$ cat src/rtl/datapath_pkg.sv
// Shared opcodes, FSM state type and immediate-extension helper for datapath_core.
package datapath_pkg;

    // Instruction encodings
    localparam logic [3:0] OP_ADD  = 4'b0000;
    localparam logic [3:0] OP_SLL  = 4'b0001;
    localparam logic [3:0] OP_SRL  = 4'b0010;
    localparam logic [3:0] OP_OR   = 4'b0011;
    localparam logic [3:0] OP_AND  = 4'b0100;
    localparam logic [3:0] OP_ADDI = 4'b0101;
    localparam logic [3:0] OP_LI   = 4'b0110;
    localparam logic [3:0] OP_LW   = 4'b0111;
    localparam logic [3:0] OP_SW   = 4'b1000;
    localparam logic [3:0] OP_MFHI = 4'b1101;
    localparam logic [3:0] OP_MUL  = 4'b1110;
    localparam logic [3:0] OP_MFLO = 4'b1111;

    // Working width of ext_imm; callers cast the result down to their word width
    localparam int unsigned EXT_W = 64;

    typedef enum logic {
        IDLE = 1'b0,
        MUL  = 1'b1
    } state_t;

    // Zero- or sign-extend the low imm_w bits of raw to EXT_W bits
    function automatic logic [EXT_W-1:0] ext_imm(
        input logic [EXT_W-1:0] raw,
        input int unsigned      imm_w,
        input logic             is_signed
    );
        logic [EXT_W-1:0] r;
        logic             fill;
        fill = is_signed & raw[6'(imm_w - 1)];
        for (int unsigned i = 0; i < EXT_W; i++) begin
            if (i >= imm_w) begin
                r[6'(i)] = fill;
            end else begin
                r[6'(i)] = raw[6'(i)];
            end
        end
        return r;
    endfunction

endpackage

$ cat src/rtl/datapath_core_mul_seq.sv
// Iterative unsigned shift-add multiplier, one partial product per cycle.
// The first step is folded into the start edge, so the product register
// updates DATA_W-1 edges after start and done pulses in the following cycle.
module mul_seq #(
    parameter int unsigned DATA_W = 16
) (
    input  logic                  clk,
    input  logic                  rst,
    input  logic                  start,
    input  logic [DATA_W-1:0]     a,
    input  logic [DATA_W-1:0]     b,
    output logic                  busy,
    output logic                  done,
    output logic [2*DATA_W-1:0]   product
);

    localparam int unsigned PW    = 2 * DATA_W;
    localparam int unsigned CNT_W = $clog2(DATA_W + 1);

    logic [PW-1:0]     mcand;
    logic [DATA_W-1:0] mplier;
    logic [PW-1:0]     acc;
    logic [PW-1:0]     acc_nxt;
    logic [CNT_W-1:0]  cnt;

    // Accumulate the shifted multiplicand when the current multiplier bit is set
    always_comb begin
        acc_nxt = acc + (mplier[0] ? mcand : '0);
    end

    // Step sequencer; product only changes on the final step so no partial value is exposed
    always_ff @(posedge clk) begin
        if (rst) begin
            mcand   <= '0;
            mplier  <= '0;
            acc     <= '0;
            cnt     <= '0;
            busy    <= 1'b0;
            done    <= 1'b0;
            product <= '0;
        end else begin
            done <= 1'b0;
            if (start && !busy) begin
                acc    <= b[0] ? PW'(a) : '0;
                mcand  <= PW'(a) << 1;
                mplier <= b >> 1;
                cnt    <= CNT_W'(DATA_W - 1);
                busy   <= 1'b1;
            end else if (busy) begin
                acc    <= acc_nxt;
                mcand  <= mcand << 1;
                mplier <= mplier >> 1;
                cnt    <= cnt - CNT_W'(1);
                if (cnt == CNT_W'(1)) begin
                    product <= acc_nxt;
                    busy    <= 1'b0;
                    done    <= 1'b1;
                end
            end
        end
    end

endmodule

$ cat src/rtl/datapath_core.sv
// Clocked R/I-type datapath: register file, HI/LO, data memory and an
// iterative multiplier behind a valid/ready instruction handshake.
module datapath_core
    import datapath_pkg::*;
#(
    parameter int unsigned DATA_W     = 16,
    parameter int unsigned NREG       = 8,
    parameter int unsigned IMM_W      = 6,
    parameter int unsigned IMM_SIGNED = 0,
    parameter int unsigned MEM_DEPTH  = 16,
    parameter int unsigned SHAMT_W    = $clog2(DATA_W),
    localparam int unsigned REG_AW    = $clog2(NREG),
    localparam int unsigned MEM_AW    = $clog2(MEM_DEPTH)
) (
    input  logic               clk,
    input  logic               rst,
    input  logic               instr_valid,
    output logic               instr_ready,
    input  logic [3:0]         op_code,
    input  logic [REG_AW-1:0]  rs_idx,
    input  logic [REG_AW-1:0]  rt_idx,
    input  logic [REG_AW-1:0]  rd_idx,
    input  logic [SHAMT_W-1:0] shamt,
    input  logic [IMM_W-1:0]   imm,
    input  logic               sel,
    output logic               done,
    output logic [DATA_W-1:0]  result,
    output logic               busy,
    input  logic [REG_AW-1:0]  dbg_idx,
    output logic [DATA_W-1:0]  dbg_data
);

    state_t state;
    state_t state_nxt;

    logic [DATA_W-1:0]   rf  [NREG];
    logic [DATA_W-1:0]   mem [MEM_DEPTH];

    logic [DATA_W-1:0]   rs_val;
    logic [DATA_W-1:0]   rt_val;
    logic [DATA_W-1:0]   imm_ext;
    logic [DATA_W-1:0]   op_b;
    logic [MEM_AW-1:0]   mem_addr;
    logic                accept;

    logic                wr_en;
    logic [REG_AW-1:0]   wr_idx;
    logic [DATA_W-1:0]   wr_data;
    logic                mem_we;
    logic                done_nxt;
    logic [DATA_W-1:0]   result_nxt;
    logic                mul_start;

    logic                mul_busy;
    logic                mul_done;
    logic [2*DATA_W-1:0] mul_product;

    // Operand fetch and address generation
    assign rs_val      = rf[rs_idx];
    assign rt_val      = rf[rt_idx];
    assign imm_ext     = DATA_W'(ext_imm(EXT_W'(imm), IMM_W, 1'(IMM_SIGNED)));
    assign op_b        = sel ? imm_ext : rt_val;
    assign mem_addr    = MEM_AW'(rs_val + imm_ext);
    assign busy        = (state == MUL);
    assign instr_ready = ~busy;
    assign accept      = instr_valid & instr_ready;
    assign dbg_data    = rf[dbg_idx];

    // The multiplier's product register doubles as {HI,LO}
    mul_seq #(
        .DATA_W (DATA_W)
    ) u_mul (
        .clk     (clk),
        .rst     (rst),
        .start   (mul_start & ~mul_busy),
        .a       (rs_val),
        .b       (op_b),
        .busy    (mul_busy),
        .done    (mul_done),
        .product (mul_product)
    );

    // FSM state register
    always_ff @(posedge clk) begin
        if (rst) begin
            state <= IDLE;
        end else begin
            state <= state_nxt;
        end
    end

    // Next state, instruction decode and commit controls
    always_comb begin
        state_nxt  = state;
        mul_start  = 1'b0;
        wr_en      = 1'b0;
        wr_idx     = rd_idx;
        wr_data    = '0;
        mem_we     = 1'b0;
        done_nxt   = 1'b0;
        result_nxt = result;
        case (state)
            IDLE: begin
                if (accept) begin
                    done_nxt   = 1'b1;
                    result_nxt = '0;
                    case (op_code)
                        OP_ADD:  begin wr_en = 1'b1; wr_data = rs_val + op_b;     end
                        OP_SLL:  begin wr_en = 1'b1; wr_data = rs_val << shamt;   end
                        OP_SRL:  begin wr_en = 1'b1; wr_data = rs_val >> shamt;   end
                        OP_OR:   begin wr_en = 1'b1; wr_data = rs_val | op_b;     end
                        OP_AND:  begin wr_en = 1'b1; wr_data = rs_val & op_b;     end
                        OP_ADDI: begin wr_en = 1'b1; wr_idx = rt_idx; wr_data = rs_val + imm_ext; end
                        OP_LI:   begin wr_en = 1'b1; wr_idx = rt_idx; wr_data = imm_ext;          end
                        OP_LW:   begin wr_en = 1'b1; wr_idx = rt_idx; wr_data = mem[mem_addr];    end
                        OP_SW:   begin mem_we = 1'b1; end
                        OP_MFHI: begin wr_en = 1'b1; wr_data = mul_product[2*DATA_W-1:DATA_W]; end
                        OP_MFLO: begin wr_en = 1'b1; wr_data = mul_product[DATA_W-1:0];        end
                        OP_MUL:  begin
                            done_nxt   = 1'b0;
                            result_nxt = result;
                            mul_start  = 1'b1;
                            state_nxt  = MUL;
                        end
                        default: ;
                    endcase
                    if (wr_en) begin
                        result_nxt = wr_data;
                    end
                    if (mem_we) begin
                        result_nxt = rt_val;
                    end
                end
            end
            MUL: begin
                if (mul_done) begin
                    state_nxt  = IDLE;
                    done_nxt   = 1'b1;
                    result_nxt = mul_product[DATA_W-1:0];
                end
            end
            default: state_nxt = IDLE;
        endcase
    end

    // Architectural state and registered outputs
    always_ff @(posedge clk) begin
        if (rst) begin
            for (int i = 0; i < NREG; i++) begin
                rf[i] <= '0;
            end
            for (int i = 0; i < MEM_DEPTH; i++) begin
                mem[i] <= '0;
            end
            done   <= 1'b0;
            result <= '0;
        end else begin
            done   <= done_nxt;
            result <= result_nxt;
            if (wr_en) begin
                rf[wr_idx] <= wr_data;
            end
            if (mem_we) begin
                mem[mem_addr] <= rt_val;
            end
        end
    end

endmodule

$ cat config.mk
export PLATFORM = ihp-sg13g2
export DESIGN_NAME = datapath_core
export DESIGN_NICKNAME = d
export VERILOG_FILES = /design/src/rtl/datapath_pkg.sv /design/src/rtl/datapath_core_mul_seq.sv /design/src/rtl/datapath_core.sv
export SDC_FILE = /design/constraint.sdc
export NUM_CORES = 1
export LEC_CHECK = 0
export BUFFER_PORTS_ARGS = -buffer_cell sg13g2_buf_2
export CAP_MARGIN = 10
export CORE_MARGIN = 35
export CORE_UTILIZATION = 40
export CTS_CLUSTER_DIAMETER = 60
export CTS_CLUSTER_SIZE = 5
export DETAILED_ROUTE_END_ITERATION = 8
export PLACE_DENSITY_LB_ADDON = 0.1
export SETUP_SLACK_MARGIN = 0.1
export SLEW_MARGIN = 5
export SYNTH_ARGS = -nofsm -noshare
export SYNTH_HDL_FRONTEND = slang
export SYNTH_HIERARCHICAL = 1
export SYNTH_SLANG_ARGS = --single-unit
$ cat constraint.sdc
create_clock -name clk -period 2.91 [get_ports clk]
set_input_delay 0.1455 -clock clk [delete_from_list [all_inputs] [get_ports clk]]
set_output_delay 0.1455 -clock clk [all_outputs]
set_load 0.005 [all_outputs]
$ cat ihp-sg13g2_excerpts/config.mk
# Excerpt of ihp-sg13g2/config.mk
# The design's config.mk overrides what is set with ?=.
export DONT_USE_CELLS += \
sg13g2_lgcp_1 \
sg13g2_sighold \
sg13g2_slgcp_1 \
sg13g2_dfrbp_2
export MIN_ROUTING_LAYER    ?= Metal2
export MAX_ROUTING_LAYER    ?= Metal5
$ cat ihp-sg13g2_excerpts/tech.lef
# Excerpt of ihp-sg13g2/lef/sg13g2_tech.lef
LAYER Metal1
  TYPE ROUTING ;
  DIRECTION HORIZONTAL ;
  PITCH 0.42 ;
  WIDTH 0.16 ;
END Metal1
LAYER Metal2
  TYPE ROUTING ;
  DIRECTION VERTICAL ;
  PITCH 0.48 ;
  WIDTH 0.20 ;
END Metal2
LAYER Metal3
  TYPE ROUTING ;
  DIRECTION HORIZONTAL ;
  PITCH 0.42 ;
  WIDTH 0.20 ;
END Metal3
LAYER Metal4
  TYPE ROUTING ;
  DIRECTION VERTICAL ;
  PITCH 0.48 ;
  WIDTH 0.20 ;
END Metal4
LAYER Metal5
  TYPE ROUTING ;
  DIRECTION HORIZONTAL ;
  PITCH 0.42 ;
  WIDTH 0.20 ;
END Metal5
# Excerpt of ihp-sg13g2/lef/sg13g2_stdcell.lef
SITE CoreSite
  CLASS CORE ;
  SIZE 0.48 BY 3.78 ;
END CoreSite
$ cat ihp-sg13g2_excerpts/setRC.tcl
# Excerpt of ihp-sg13g2/setRC.tcl
# kohm/um and pF/um, for estimates until the routed wires are extracted.
set_layer_rc -layer Metal2 -resistance 2.53519E-03 -capacitance 1.69121E-04
set_layer_rc -layer Metal3 -resistance 1.54329E-03 -capacitance 1.82832E-04
set_layer_rc -layer Metal4 -resistance 6.31424E-04 -capacitance 1.66454E-04
set_layer_rc -layer Metal5 -resistance 6.84051E-04 -capacitance 8.57431E-05
set_wire_rc -signal -resistance 2.07259E-03 -capacitance 1.73072E-04
set_wire_rc -clock -resistance 2.48603E-03 -capacitance 1.44812E-04
$ cat ihp-sg13g2_excerpts/cells.lib
/* An excerpt, not the whole library; the values are those that the flow read. Cells: for some kinds
   of gate, the type with the most total area after synthesis. Some cells of the worst setup path
   after synthesis are included. Some of that path's arcs have their delay table, with only the
   index points near the path's slews and loads. Of an arc's conditions, only those that set its
   delay on the path are kept. Everything else is left out. */
/* ihp-sg13g2/lib/sg13g2_stdcell_typ_1p20V_25C.lib */
library (sg13g2_stdcell_typ_1p20V_25C) {
  delay_model : table_lookup;
  capacitive_load_unit (1,pf);
  leakage_power_unit : "1pW";
  time_unit : "1ns";
  voltage_unit : "1V";
  nom_temperature : 25;
  nom_voltage : 1.2;
  operating_conditions (sg13g2_stdcell_typ_1p20V_25C) {
    process : 1;
    temperature : 25;
    voltage : 1.2;
  }
  lu_table_template (TIMING_DELAY_7x7ds1) {
    variable_1 : input_net_transition;
    variable_2 : total_output_net_capacitance;
  }
  cell (sg13g2_a221oi_1) {
    area : 14.5152;
    pin (Y) {
      direction : "output";
      function : "!((A1*A2)+(B1*B2)+C1)";
      timing () {
        related_pin : "C1";
        timing_sense : negative_unate;
        timing_type : combinational;
        when : "(!A1 * !A2 * B1 * !B2)";
        cell_rise (TIMING_DELAY_7x7ds1) {
          index_1 ("0.0186, 0.0966");
          index_2 ("0.001, 0.0234, 0.039");
          values ( \
            "0.0608354, 0.227885, 0.341697", \
            "0.0892334, 0.26018, 0.37449" \
          );
        }
      }
    }
    pin (A1) {
      direction : "input";
      capacitance : 0.00296655;
      rise_capacitance : 0.00294125;
      fall_capacitance : 0.00299185;
    }
    pin (A2) {
      direction : "input";
      capacitance : 0.00300247;
      rise_capacitance : 0.00305076;
      fall_capacitance : 0.00295419;
    }
    pin (B1) {
      direction : "input";
      capacitance : 0.00292453;
      rise_capacitance : 0.00291621;
      fall_capacitance : 0.00293285;
    }
    pin (B2) {
      direction : "input";
      capacitance : 0.00302059;
      rise_capacitance : 0.00308525;
      fall_capacitance : 0.00295594;
    }
    pin (C1) {
      direction : "input";
      capacitance : 0.0028559;
      rise_capacitance : 0.00293337;
      fall_capacitance : 0.00277843;
    }
  }
  cell (sg13g2_buf_2) {
    area : 9.072;
    pin (X) {
      direction : "output";
      function : "A";
      timing () {
        related_pin : "A";
        timing_sense : positive_unate;
        timing_type : combinational;
        cell_rise (TIMING_DELAY_7x7ds1) {
          index_1 ("0.0186, 0.0966");
          index_2 ("0.001, 0.0468, 0.078");
          values ( \
            "0.0560683, 0.126202, 0.169967", \
            "0.0935084, 0.164723, 0.20844" \
          );
        }
      }
    }
    pin (A) {
      direction : "input";
      capacitance : 0.00261926;
      rise_capacitance : 0.002663;
      fall_capacitance : 0.00257552;
    }
  }
  cell (sg13g2_dfrbpq_1) {
    area : 48.9888;
    cell_leakage_power : 510.516;
    pin (Q) {
      direction : "output";
      function : "IQ";
    }
    pin (CLK) {
      direction : "input";
      capacitance : 0.00276968;
      rise_capacitance : 0.00296935;
      fall_capacitance : 0.00253673;
    }
    pin (D) {
      direction : "input";
      capacitance : 0.00141962;
      rise_capacitance : 0.00140953;
      fall_capacitance : 0.00142972;
    }
    pin (RESET_B) {
      direction : "input";
      capacitance : 0.00508666;
      rise_capacitance : 0.00509659;
      fall_capacitance : 0.00507838;
    }
    ff (IQ,IQN) {
      clear : "RESET_B'";
      clocked_on : "CLK";
      next_state : "D";
    }
  }
  cell (sg13g2_mux2_1) {
    area : 18.144;
    cell_leakage_power : 246.339;
    pin (X) {
      direction : "output";
      function : "(!S*A0)+(S*A1)";
      timing () {
        related_pin : "A0";
        timing_sense : positive_unate;
        timing_type : combinational;
        cell_fall (TIMING_DELAY_7x7ds1) {
          index_1 ("0.0186, 0.0966");
          index_2 ("0.001, 0.0234");
          values ( \
            "0.0971854, 0.171616", \
            "0.128783, 0.204304" \
          );
        }
      }
    }
    pin (A0) {
      direction : "input";
      capacitance : 0.00278055;
      rise_capacitance : 0.00282301;
      fall_capacitance : 0.00273808;
    }
    pin (A1) {
      direction : "input";
      capacitance : 0.00288461;
      rise_capacitance : 0.0029269;
      fall_capacitance : 0.00284232;
    }
    pin (S) {
      direction : "input";
      capacitance : 0.00505031;
      rise_capacitance : 0.00509659;
      fall_capacitance : 0.00500403;
    }
  }
  cell (sg13g2_mux4_1) {
    area : 38.1024;
    pin (X) {
      direction : "output";
      function : "(A0*(!S0*!S1))+(A1*(S0*!S1))+(A2*(!S0*S1))+(A3*(S0*S1))";
      timing () {
        related_pin : "S0";
        timing_sense : negative_unate;
        timing_type : combinational;
        when : "(A2 * !A3 * S1)";
        cell_fall (TIMING_DELAY_7x7ds1) {
          index_1 ("0.0966, 0.174");
          index_2 ("0.001, 0.0234, 0.039");
          values ( \
            "0.234428, 0.315231, 0.355565", \
            "0.259685, 0.3404, 0.380296" \
          );
        }
      }
    }
    pin (A0) {
      direction : "input";
      capacitance : 0.0027824;
      rise_capacitance : 0.00282588;
      fall_capacitance : 0.00273892;
    }
    pin (A1) {
      direction : "input";
      capacitance : 0.00275974;
      rise_capacitance : 0.00280055;
      fall_capacitance : 0.00271894;
    }
    pin (A2) {
      direction : "input";
      capacitance : 0.00278105;
      rise_capacitance : 0.0028228;
      fall_capacitance : 0.0027393;
    }
    pin (A3) {
      direction : "input";
      capacitance : 0.00284281;
      rise_capacitance : 0.00288339;
      fall_capacitance : 0.00280222;
    }
    pin (S0) {
      direction : "input";
      capacitance : 0.00824878;
      rise_capacitance : 0.00983066;
      fall_capacitance : 0.0066669;
    }
    pin (S1) {
      direction : "input";
      capacitance : 0.00501805;
      rise_capacitance : 0.0050733;
      fall_capacitance : 0.0049628;
    }
  }
  cell (sg13g2_nand2_1) {
    area : 7.2576;
    cell_leakage_power : 81.2456;
    pin (Y) {
      direction : "output";
      function : "!(A*B)";
    }
    pin (A) {
      direction : "input";
      capacitance : 0.00288593;
      rise_capacitance : 0.00292764;
      fall_capacitance : 0.00284422;
    }
    pin (B) {
      direction : "input";
      capacitance : 0.00297812;
      rise_capacitance : 0.00309603;
      fall_capacitance : 0.0028602;
    }
  }
  cell (sg13g2_nand4_1) {
    area : 10.8864;
    pin (Y) {
      direction : "output";
      function : "!(A*B*C*D)";
      timing () {
        related_pin : "D";
        timing_sense : negative_unate;
        timing_type : combinational;
        cell_fall (TIMING_DELAY_7x7ds1) {
          index_1 ("0.0186, 0.0966, 0.174");
          index_2 ("0.001, 0.0234");
          values ( \
            "0.0829563, 0.26089", \
            "0.108794, 0.289985", \
            "0.1265, 0.313436" \
          );
        }
      }
    }
    pin (A) {
      direction : "input";
      capacitance : 0.00287103;
      rise_capacitance : 0.00290247;
      fall_capacitance : 0.00283958;
    }
    pin (B) {
      direction : "input";
      capacitance : 0.00301034;
      rise_capacitance : 0.00310698;
      fall_capacitance : 0.00291369;
    }
    pin (C) {
      direction : "input";
      capacitance : 0.00302907;
      rise_capacitance : 0.00313842;
      fall_capacitance : 0.00291972;
    }
    pin (D) {
      direction : "input";
      capacitance : 0.00299934;
      rise_capacitance : 0.00312127;
      fall_capacitance : 0.00287742;
    }
  }
  cell (sg13g2_nor2_1) {
    area : 7.2576;
    pin (Y) {
      direction : "output";
      function : "!(A+B)";
      timing () {
        related_pin : "B";
        timing_sense : negative_unate;
        timing_type : combinational;
        cell_rise (TIMING_DELAY_7x7ds1) {
          index_1 ("0.0186, 0.0966");
          index_2 ("0.001, 0.0234, 0.039");
          values ( \
            "0.0354437, 0.167884, 0.257977", \
            "0.0583183, 0.203188, 0.293381" \
          );
        }
      }
    }
    pin (A) {
      direction : "input";
      capacitance : 0.00304068;
      rise_capacitance : 0.00301218;
      fall_capacitance : 0.00306918;
    }
    pin (B) {
      direction : "input";
      capacitance : 0.00291906;
      rise_capacitance : 0.00299277;
      fall_capacitance : 0.00284534;
    }
  }
  cell (sg13g2_o21ai_1) {
    area : 9.072;
    cell_leakage_power : 126.64;
    pin (Y) {
      direction : "output";
      function : "!((A1+A2)*B1)";
      timing () {
        related_pin : "A1";
        timing_sense : negative_unate;
        timing_type : combinational;
        cell_fall (TIMING_DELAY_7x7ds1) {
          index_1 ("0.0186, 0.0966");
          index_2 ("0.001, 0.0234");
          values ( \
            "0.0463427, 0.141384", \
            "0.0732122, 0.176555" \
          );
        }
      }
    }
    pin (A1) {
      direction : "input";
      capacitance : 0.00337155;
      rise_capacitance : 0.00346418;
      fall_capacitance : 0.00327892;
    }
    pin (A2) {
      direction : "input";
      capacitance : 0.0033406;
      rise_capacitance : 0.00352754;
      fall_capacitance : 0.00315366;
    }
    pin (B1) {
      direction : "input";
      capacitance : 0.00320963;
      rise_capacitance : 0.00329962;
      fall_capacitance : 0.00311964;
    }
  }
}
### Word-level counts from Yosys, hierarchy flattened

Memory sizes are Yosys's and may differ from the RTL's.
Cells that the tools add are included.

* memories: 2
* output and inout bits: 35
* word-level logic and storage cells: 114
* RAM bits: 384
* flip-flop bits (word level): 135

* bitwise gates (word level): 7
* add/subtract/negate cells: 4
* shifts and indexed selects: 2
* equality and inequality tests: 15
* reductions and logical operators: 12
* muxes and demuxes: 60

Memory list
* mem: depth 16, bits a word 16, rd ports 1, clocked after memory_dff 0, wr ports 16, line datapath_core.sv:37 `logic [DATA_W-1:0] mem [MEM_DEPTH];`
* rf: depth 8, bits a word 16, rd ports 3, clocked after memory_dff 0, wr ports 8, line datapath_core.sv:36 `logic [DATA_W-1:0] rf [NREG];`

Operators by type and width (count)
* $mux 16: 11
* $pmux 16 s10: 1
* $mux 32: 3
* $mux 17: 2
* $add 32x32->32: 1
* $pmux 16 s2: 1
* $reduce_or 16->1: 2
* $mux 1: 31
* $mux 15: 2
* $add 16x16->16: 1
* $add 16x6->16: 1
* $and 16x16->16: 1
* $eq 4x3->1 const B: 4
* $eq 4x4->1 const B: 4
* $or 16x16->16: 1
* $shl 16x4->16: 1
* $shr 16x4->16: 1
* $mux 3: 4
* $mux 4: 3
* $reduce_or 10->1: 1
* $eq 4x2->1 const B: 2
* $reduce_and 3->1: 2
* $reduce_or 3->1: 2
* $eq 5x1->1 const B: 1
* 13 further kinds: 17

### Longest topological paths before layout

* depth after elaboration: 12
* mapped depth: 19

### Cells and area by module

Netlist, hierarchy kept.

Modules (own cells, without submodules)
* datapath_core: area an instance 52983.5 sq um, cells an instance 3305, times used 1
* mul_seq: area an instance 15392.4 sq um, cells an instance 1159, times used 1

### Worst setup path before layout

OpenSTA, ideal clock, no wires.

* path type: input-to-reg
* start: input port rs_idx[2]
* end: memory rf[1][12]
* cell stages on the path: 17
* library setup time: 124 ps
* setup slack: 668 ps
* arrival time: 2118 ps
* buffers on the path: 6
* cell sequence: buf_2 buf_8 buf_8 buf_4 buf_4 mux4_1 mux4_1 mux2_1 nor2_1 a21oi_1 a22oi_1 nand4_1 a221oi_1 nand4_1 nand2_2 buf_8 o21ai_1

RTL lines
* start: declaration: line datapath_core.sv:20 `input logic [REG_AW-1:0] rs_idx,`
* end: declaration: line datapath_core.sv:36

### Cells and area after synthesis, for the excerpt's cell types

Cells by type
* dfrbpq_1: count 519, total area 25425.2 sq um
* mux2_1: count 314, total area 5697.2 sq um
* mux4_1: count 127, total area 4839.0 sq um
* o21ai_1: count 501, total area 4545.1 sq um
* nand2_1: count 528, total area 3832.0 sq um
* nor2_1: count 309, total area 2242.6 sq um
* buf_2: count 155, total area 1406.2 sq um
* a221oi_1: count 75, total area 1088.6 sq um
* nand4_1: count 35, total area 381.0 sq um
* types not in the excerpt (35): count 1901, total area 18918.9 sq um
* total: count 4464, total area 68375.9 sq um

### Slew, load and delay along the worst setup path after synthesis

OpenSTA, ideal clock, no wires.

* path type: input-to-reg
* input arrival: 0.1455 ns

Arcs
* buf_2: timing arc A->X, transitions rise->rise, slew at the input 0.0000 ns, load capacitance 0.0185 pF, arc delay 0.0739 ns
* buf_8: timing arc A->X, transitions rise->rise, slew at the input 0.0485 ns, load capacitance 0.0687 pF, arc delay 0.0970 ns
* buf_8: timing arc A->X, transitions rise->rise, slew at the input 0.0482 ns, load capacitance 0.0734 pF, arc delay 0.0987 ns
* buf_4: timing arc A->X, transitions rise->rise, slew at the input 0.0504 ns, load capacitance 0.0852 pF, arc delay 0.1570 ns
* buf_4: timing arc A->X, transitions rise->rise, slew at the input 0.0993 ns, load capacitance 0.0983 pF, arc delay 0.1938 ns
* mux4_1: timing arc S0->X, transitions rise->fall, slew at the input 0.1122 ns, load capacitance 0.0028 pF, arc delay 0.2460 ns
* mux4_1: timing arc A3->X, transitions fall->fall, slew at the input 0.0384 ns, load capacitance 0.0057 pF, arc delay 0.1965 ns
* mux2_1: timing arc A0->X, transitions fall->fall, slew at the input 0.0481 ns, load capacitance 0.0057 pF, arc delay 0.1248 ns
* nor2_1: timing arc B->Y, transitions fall->rise, slew at the input 0.0433 ns, load capacitance 0.0030 pF, arc delay 0.0546 ns
* a21oi_1: timing arc B1->Y, transitions rise->fall, slew at the input 0.0519 ns, load capacitance 0.0059 pF, arc delay 0.0453 ns
* a22oi_1: timing arc A2->Y, transitions fall->rise, slew at the input 0.0730 ns, load capacitance 0.0031 pF, arc delay 0.0950 ns
* nand4_1: timing arc D->Y, transitions rise->fall, slew at the input 0.0707 ns, load capacitance 0.0028 pF, arc delay 0.1145 ns
* a221oi_1: timing arc C1->Y, transitions fall->rise, slew at the input 0.0821 ns, load capacitance 0.0031 pF, arc delay 0.1001 ns
* nand4_1: timing arc D->Y, transitions rise->fall, slew at the input 0.1101 ns, load capacitance 0.0083 pF, arc delay 0.1714 ns
* nand2_2: timing arc B->Y, transitions fall->rise, slew at the input 0.1304 ns, load capacitance 0.0087 pF, arc delay 0.0701 ns
* buf_8: timing arc A->X, transitions rise->rise, slew at the input 0.0512 ns, load capacitance 0.0278 pF, arc delay 0.0822 ns
* o21ai_1: timing arc A1->Y, transitions rise->fall, slew at the input 0.0287 ns, load capacitance 0.0014 pF, arc delay 0.0517 ns

* arrival time: 2.1180 ns
* data required time: 2.7862 ns
* setup slack: 0.6682 ns

==> reports/qor.csv <==
metric,value,unit
final hold vios,0,
core area,169000,um2
GRT Residual Overflow,0,
failing checks,max-fanout violations,
Crit path top cell by count,buf_2,
register clock-pin slew on the reported worst setup and hold paths,0.02,ns
Post-route DRC,0,
Syn. warnings,4,
Tapcell Cnt,0,
die span in y,483,um
largest net degree at the start of global routing,17,
"Core Util, Final",0.483,
status,"finished, violations left",
drt pass-1 iters,5,
max-fanout violation count,1,
Mapped Avg Cell Area,15.3,um2
Synth Instances,4464,
Root Driver,buf_16,
CTS HTree Levels,5,
"flops & latches, synth",519,
final non-filler cell total,5353,
final critical-path setup slack,0.223,ns
synthesized area,68400,um2
Place WS,-0.189,ns
placed cells,5127,
gpl congestion,0.514,
Worst Max-Slew Pin Slew,0.525,ns
crit-path max cell delay,0.28,ns
min Tclk post-route,2.69,ns
area delta synth->final,19.3,%
Setup Crit Path Kind,register to register,
Final Cycle Share,0.923,
DRT Wirelength,183000,um
gr usage total,0.0979,
CP startpoint kind,register,
critical path peak fanout,8,
total CTS buffers,164,
"Seq/Total Area, Yosys",0.372,
clock tree buffer depth,4,
vias per cell,6.31,
Yosys top cell area share,0.372,
reg2reg path depth,17,
PortBufs,64,
Slowest cell on crit path,mux4_1,
cells along the critical path,"mux2_1, mux4_1, xnor2_1, buf_2, mux2_2, buf_8, buf_2, o21ai_1, nor3_1, buf_2, nor4_2, buf_4, o21ai_1, a221oi_1, buf_2, buf_8, o21ai_1",
Max Freq,372,MHz
Post-DRT Antenna Nets,0,
pwr dens,285,nW/um2
Synth area leader,dfrbpq_1,
Die Area,234000,um2
CTS tree,built,
Clock Sink Count,519,
CP arrival,2.97,ns
WP data required,3.19,ns
synth top area cells,"dfrbpq_1 37%, mux2_1 8.3%, mux4_1 7.1%",
number of max-cap violations,0,
Die Span X,483,um
RSZ-0062 raised after global routing,true,
max-slew violation count,0,
starting density of the core,0.405,
relative slew slack,0.791,
ys flop type,dfrbpq_1,
multi-input logic area,36800,um2
number of global-route vias before repair,33800,
row count,108,
Lkg Pwr,5910,nW
initial antenna violation count,0,
# IOs,65,
Worst-Skew Late Latency,0.41,ns
dpl cell area,72800,um2
Max rail drop VDD,15.3,mV
Pwr Total,23.2,mW
Seq. cell area,25400,um2
Netlist cell types,44,
post-DP HPWL,144000,um
final setup fails,0,
first-pass GRT wire length,264000,um
share of post-route cells with drive strength above 1,0.0889,
number of DRC markers in iteration 0,2002,
post-DR wirelength/cell,34.1,um
clk_skew,0.0118,ns
Setup crit end kind,register,
Hold Path Class,input port to register,
Final Cell Area,81600,um2
n_diodes,0,
Hold Path Depth,3,
routed vias,33800,
Layout Nets,5343,
# fillers,9945,
-- cell usage after synthesis, drive strengths merged (96+ instances only) --
| library cell | number |
|---|---|
| nor2 | 311 |
| o21ai | 501 |
| mux4 | 127 |
| nand2 | 529 |
| dfrbpq | 519 |
| mux2 | 315 |
| a21oi | 264 |
| nand2b | 262 |
| nor2b | 127 |
| nand3b | 96 |
| buf | 611 |
| nand3 | 103 |
-- critical path: cells and delay by family (launching register included) --
family | cells | cell delay (ns)
multiplexers | 3 | 0.63
flip-flops | 1 | 0.20
AO/OA/AOI/OAI | 4 | 0.42
buffers and inverters | 7 | 0.89
XOR/XNOR | 1 | 0.17
AND/OR/NAND/NOR | 2 | 0.24
-- layout by cell type, fill, tap and decap left out, types with 5 or more instances in the layout --
master,synthesis,routed
nor4_2,5,12
nand3b_1,96,96
a21oi_2,5,7
and4_1,5,5
or3_1,5,5
o21ai_1,501,501
mux2_2,1,5
or2_1,29,29
buf_1,354,545
mux4_1,127,127
a21o_1,41,40
and3_1,20,20
nor3_1,72,71
nor2b_1,126,125
nand3_1,103,103
tiehi,2,519
nor2_1,309,308
nand2_1,528,527
buf_2,155,159
buf_4,64,33
xor2_1,26,26
inv_1,66,77
and2_1,92,91
nor4_1,46,39
or4_1,14,14
nand2b_1,261,259
mux2_1,314,310
buf_8,34,48
xnor2_1,65,65
dfrbpq_1,519,516
a221oi_1,75,75
buf_16,4,177
inv_2,4,13
a21oi_1,259,257
nand4_1,35,35
a22oi_1,91,91
-- repair_timing --
item	CTS	global route
hold endpoints to repair	1	0
setup endpoints to repair	24	130
setup buffers	0	19
resized for setup	3	39
hold buffers	1	0
pin swaps	0	17
-- cell type report --
type,count,area share
clock buffer,186,0.101
tie,519,0.0462
sequential,519,0.312
multi-input combinational,3260,0.451
inverter,72,0.00503
timing repair buffer,777,0.0835
clock inverter,20,0.00154
-- cells by family (layout without fill, tap and decap cells) --
family / after synthesis / in the layout / share of synthesized area
buf+inv: 683 / 1055 / 0.0921
xor+xnor: 91 / 91 / 0.0193
flops: 519 / 519 / 0.372
simple gates: 1754 / 1754 / 0.222
mux: 442 / 442 / 0.154
other cells: 2 / 519 / 0.000212
compound gates: 973 / 973 / 0.140
-- routing by layer --
layer | GRT usage | wire [um] | up-vias
Metal1 | - | - | 17200
Metal2 | 0.227 | 90300 | 15800
Metal3 | 0.168 | 85500 | 831
Metal4 | 0.00128 | 6200 | 33
Metal5 | 0.000372 | 558 | -
-- state kept, by name, summed over array words and instances (netlist names) --
register and cells:
u_mul/cnt 5, u_mul/done 1, u_mul/mcand 31, done 1, result 16, rf 128
u_mul/acc 32, u_mul/busy 1, mem 256, busy 1, u_mul/product 32, u_mul/mplier 15
-- path summary, 6_finish.rpt --
check | startpoint | end | slack, ns
worst max register to register | rf[2][1] | rf[3][7] | 0.22
worst max-delay path | rf[2][1] | rf[3][7] | 0.22
worst min register to register | result[12] | result[12] | 0.29
worst min-delay path | rst | u_mul/acc[28] | 0.14
-- metrics by stage --
step | setup TNS (ns) | hold slack, ns
final | 0 | 0.136
after global routing | 0 | 0.0845
after CTS | 0 | 0.0570
after detailed placement | -6.54 | 0.289
after global placement | -4.67 | 0.286
after floorplan | 0 | 0.270
-- report_power, final --
group	total, mW	switching [mW]	internal [mW]
clock network	12.4	3.31	9.07
logic	1.13	0.598	0.529
registers	9.72	0.0148	9.70
total	23.2	3.92	19.3
(Power assumes the default switching activity.)
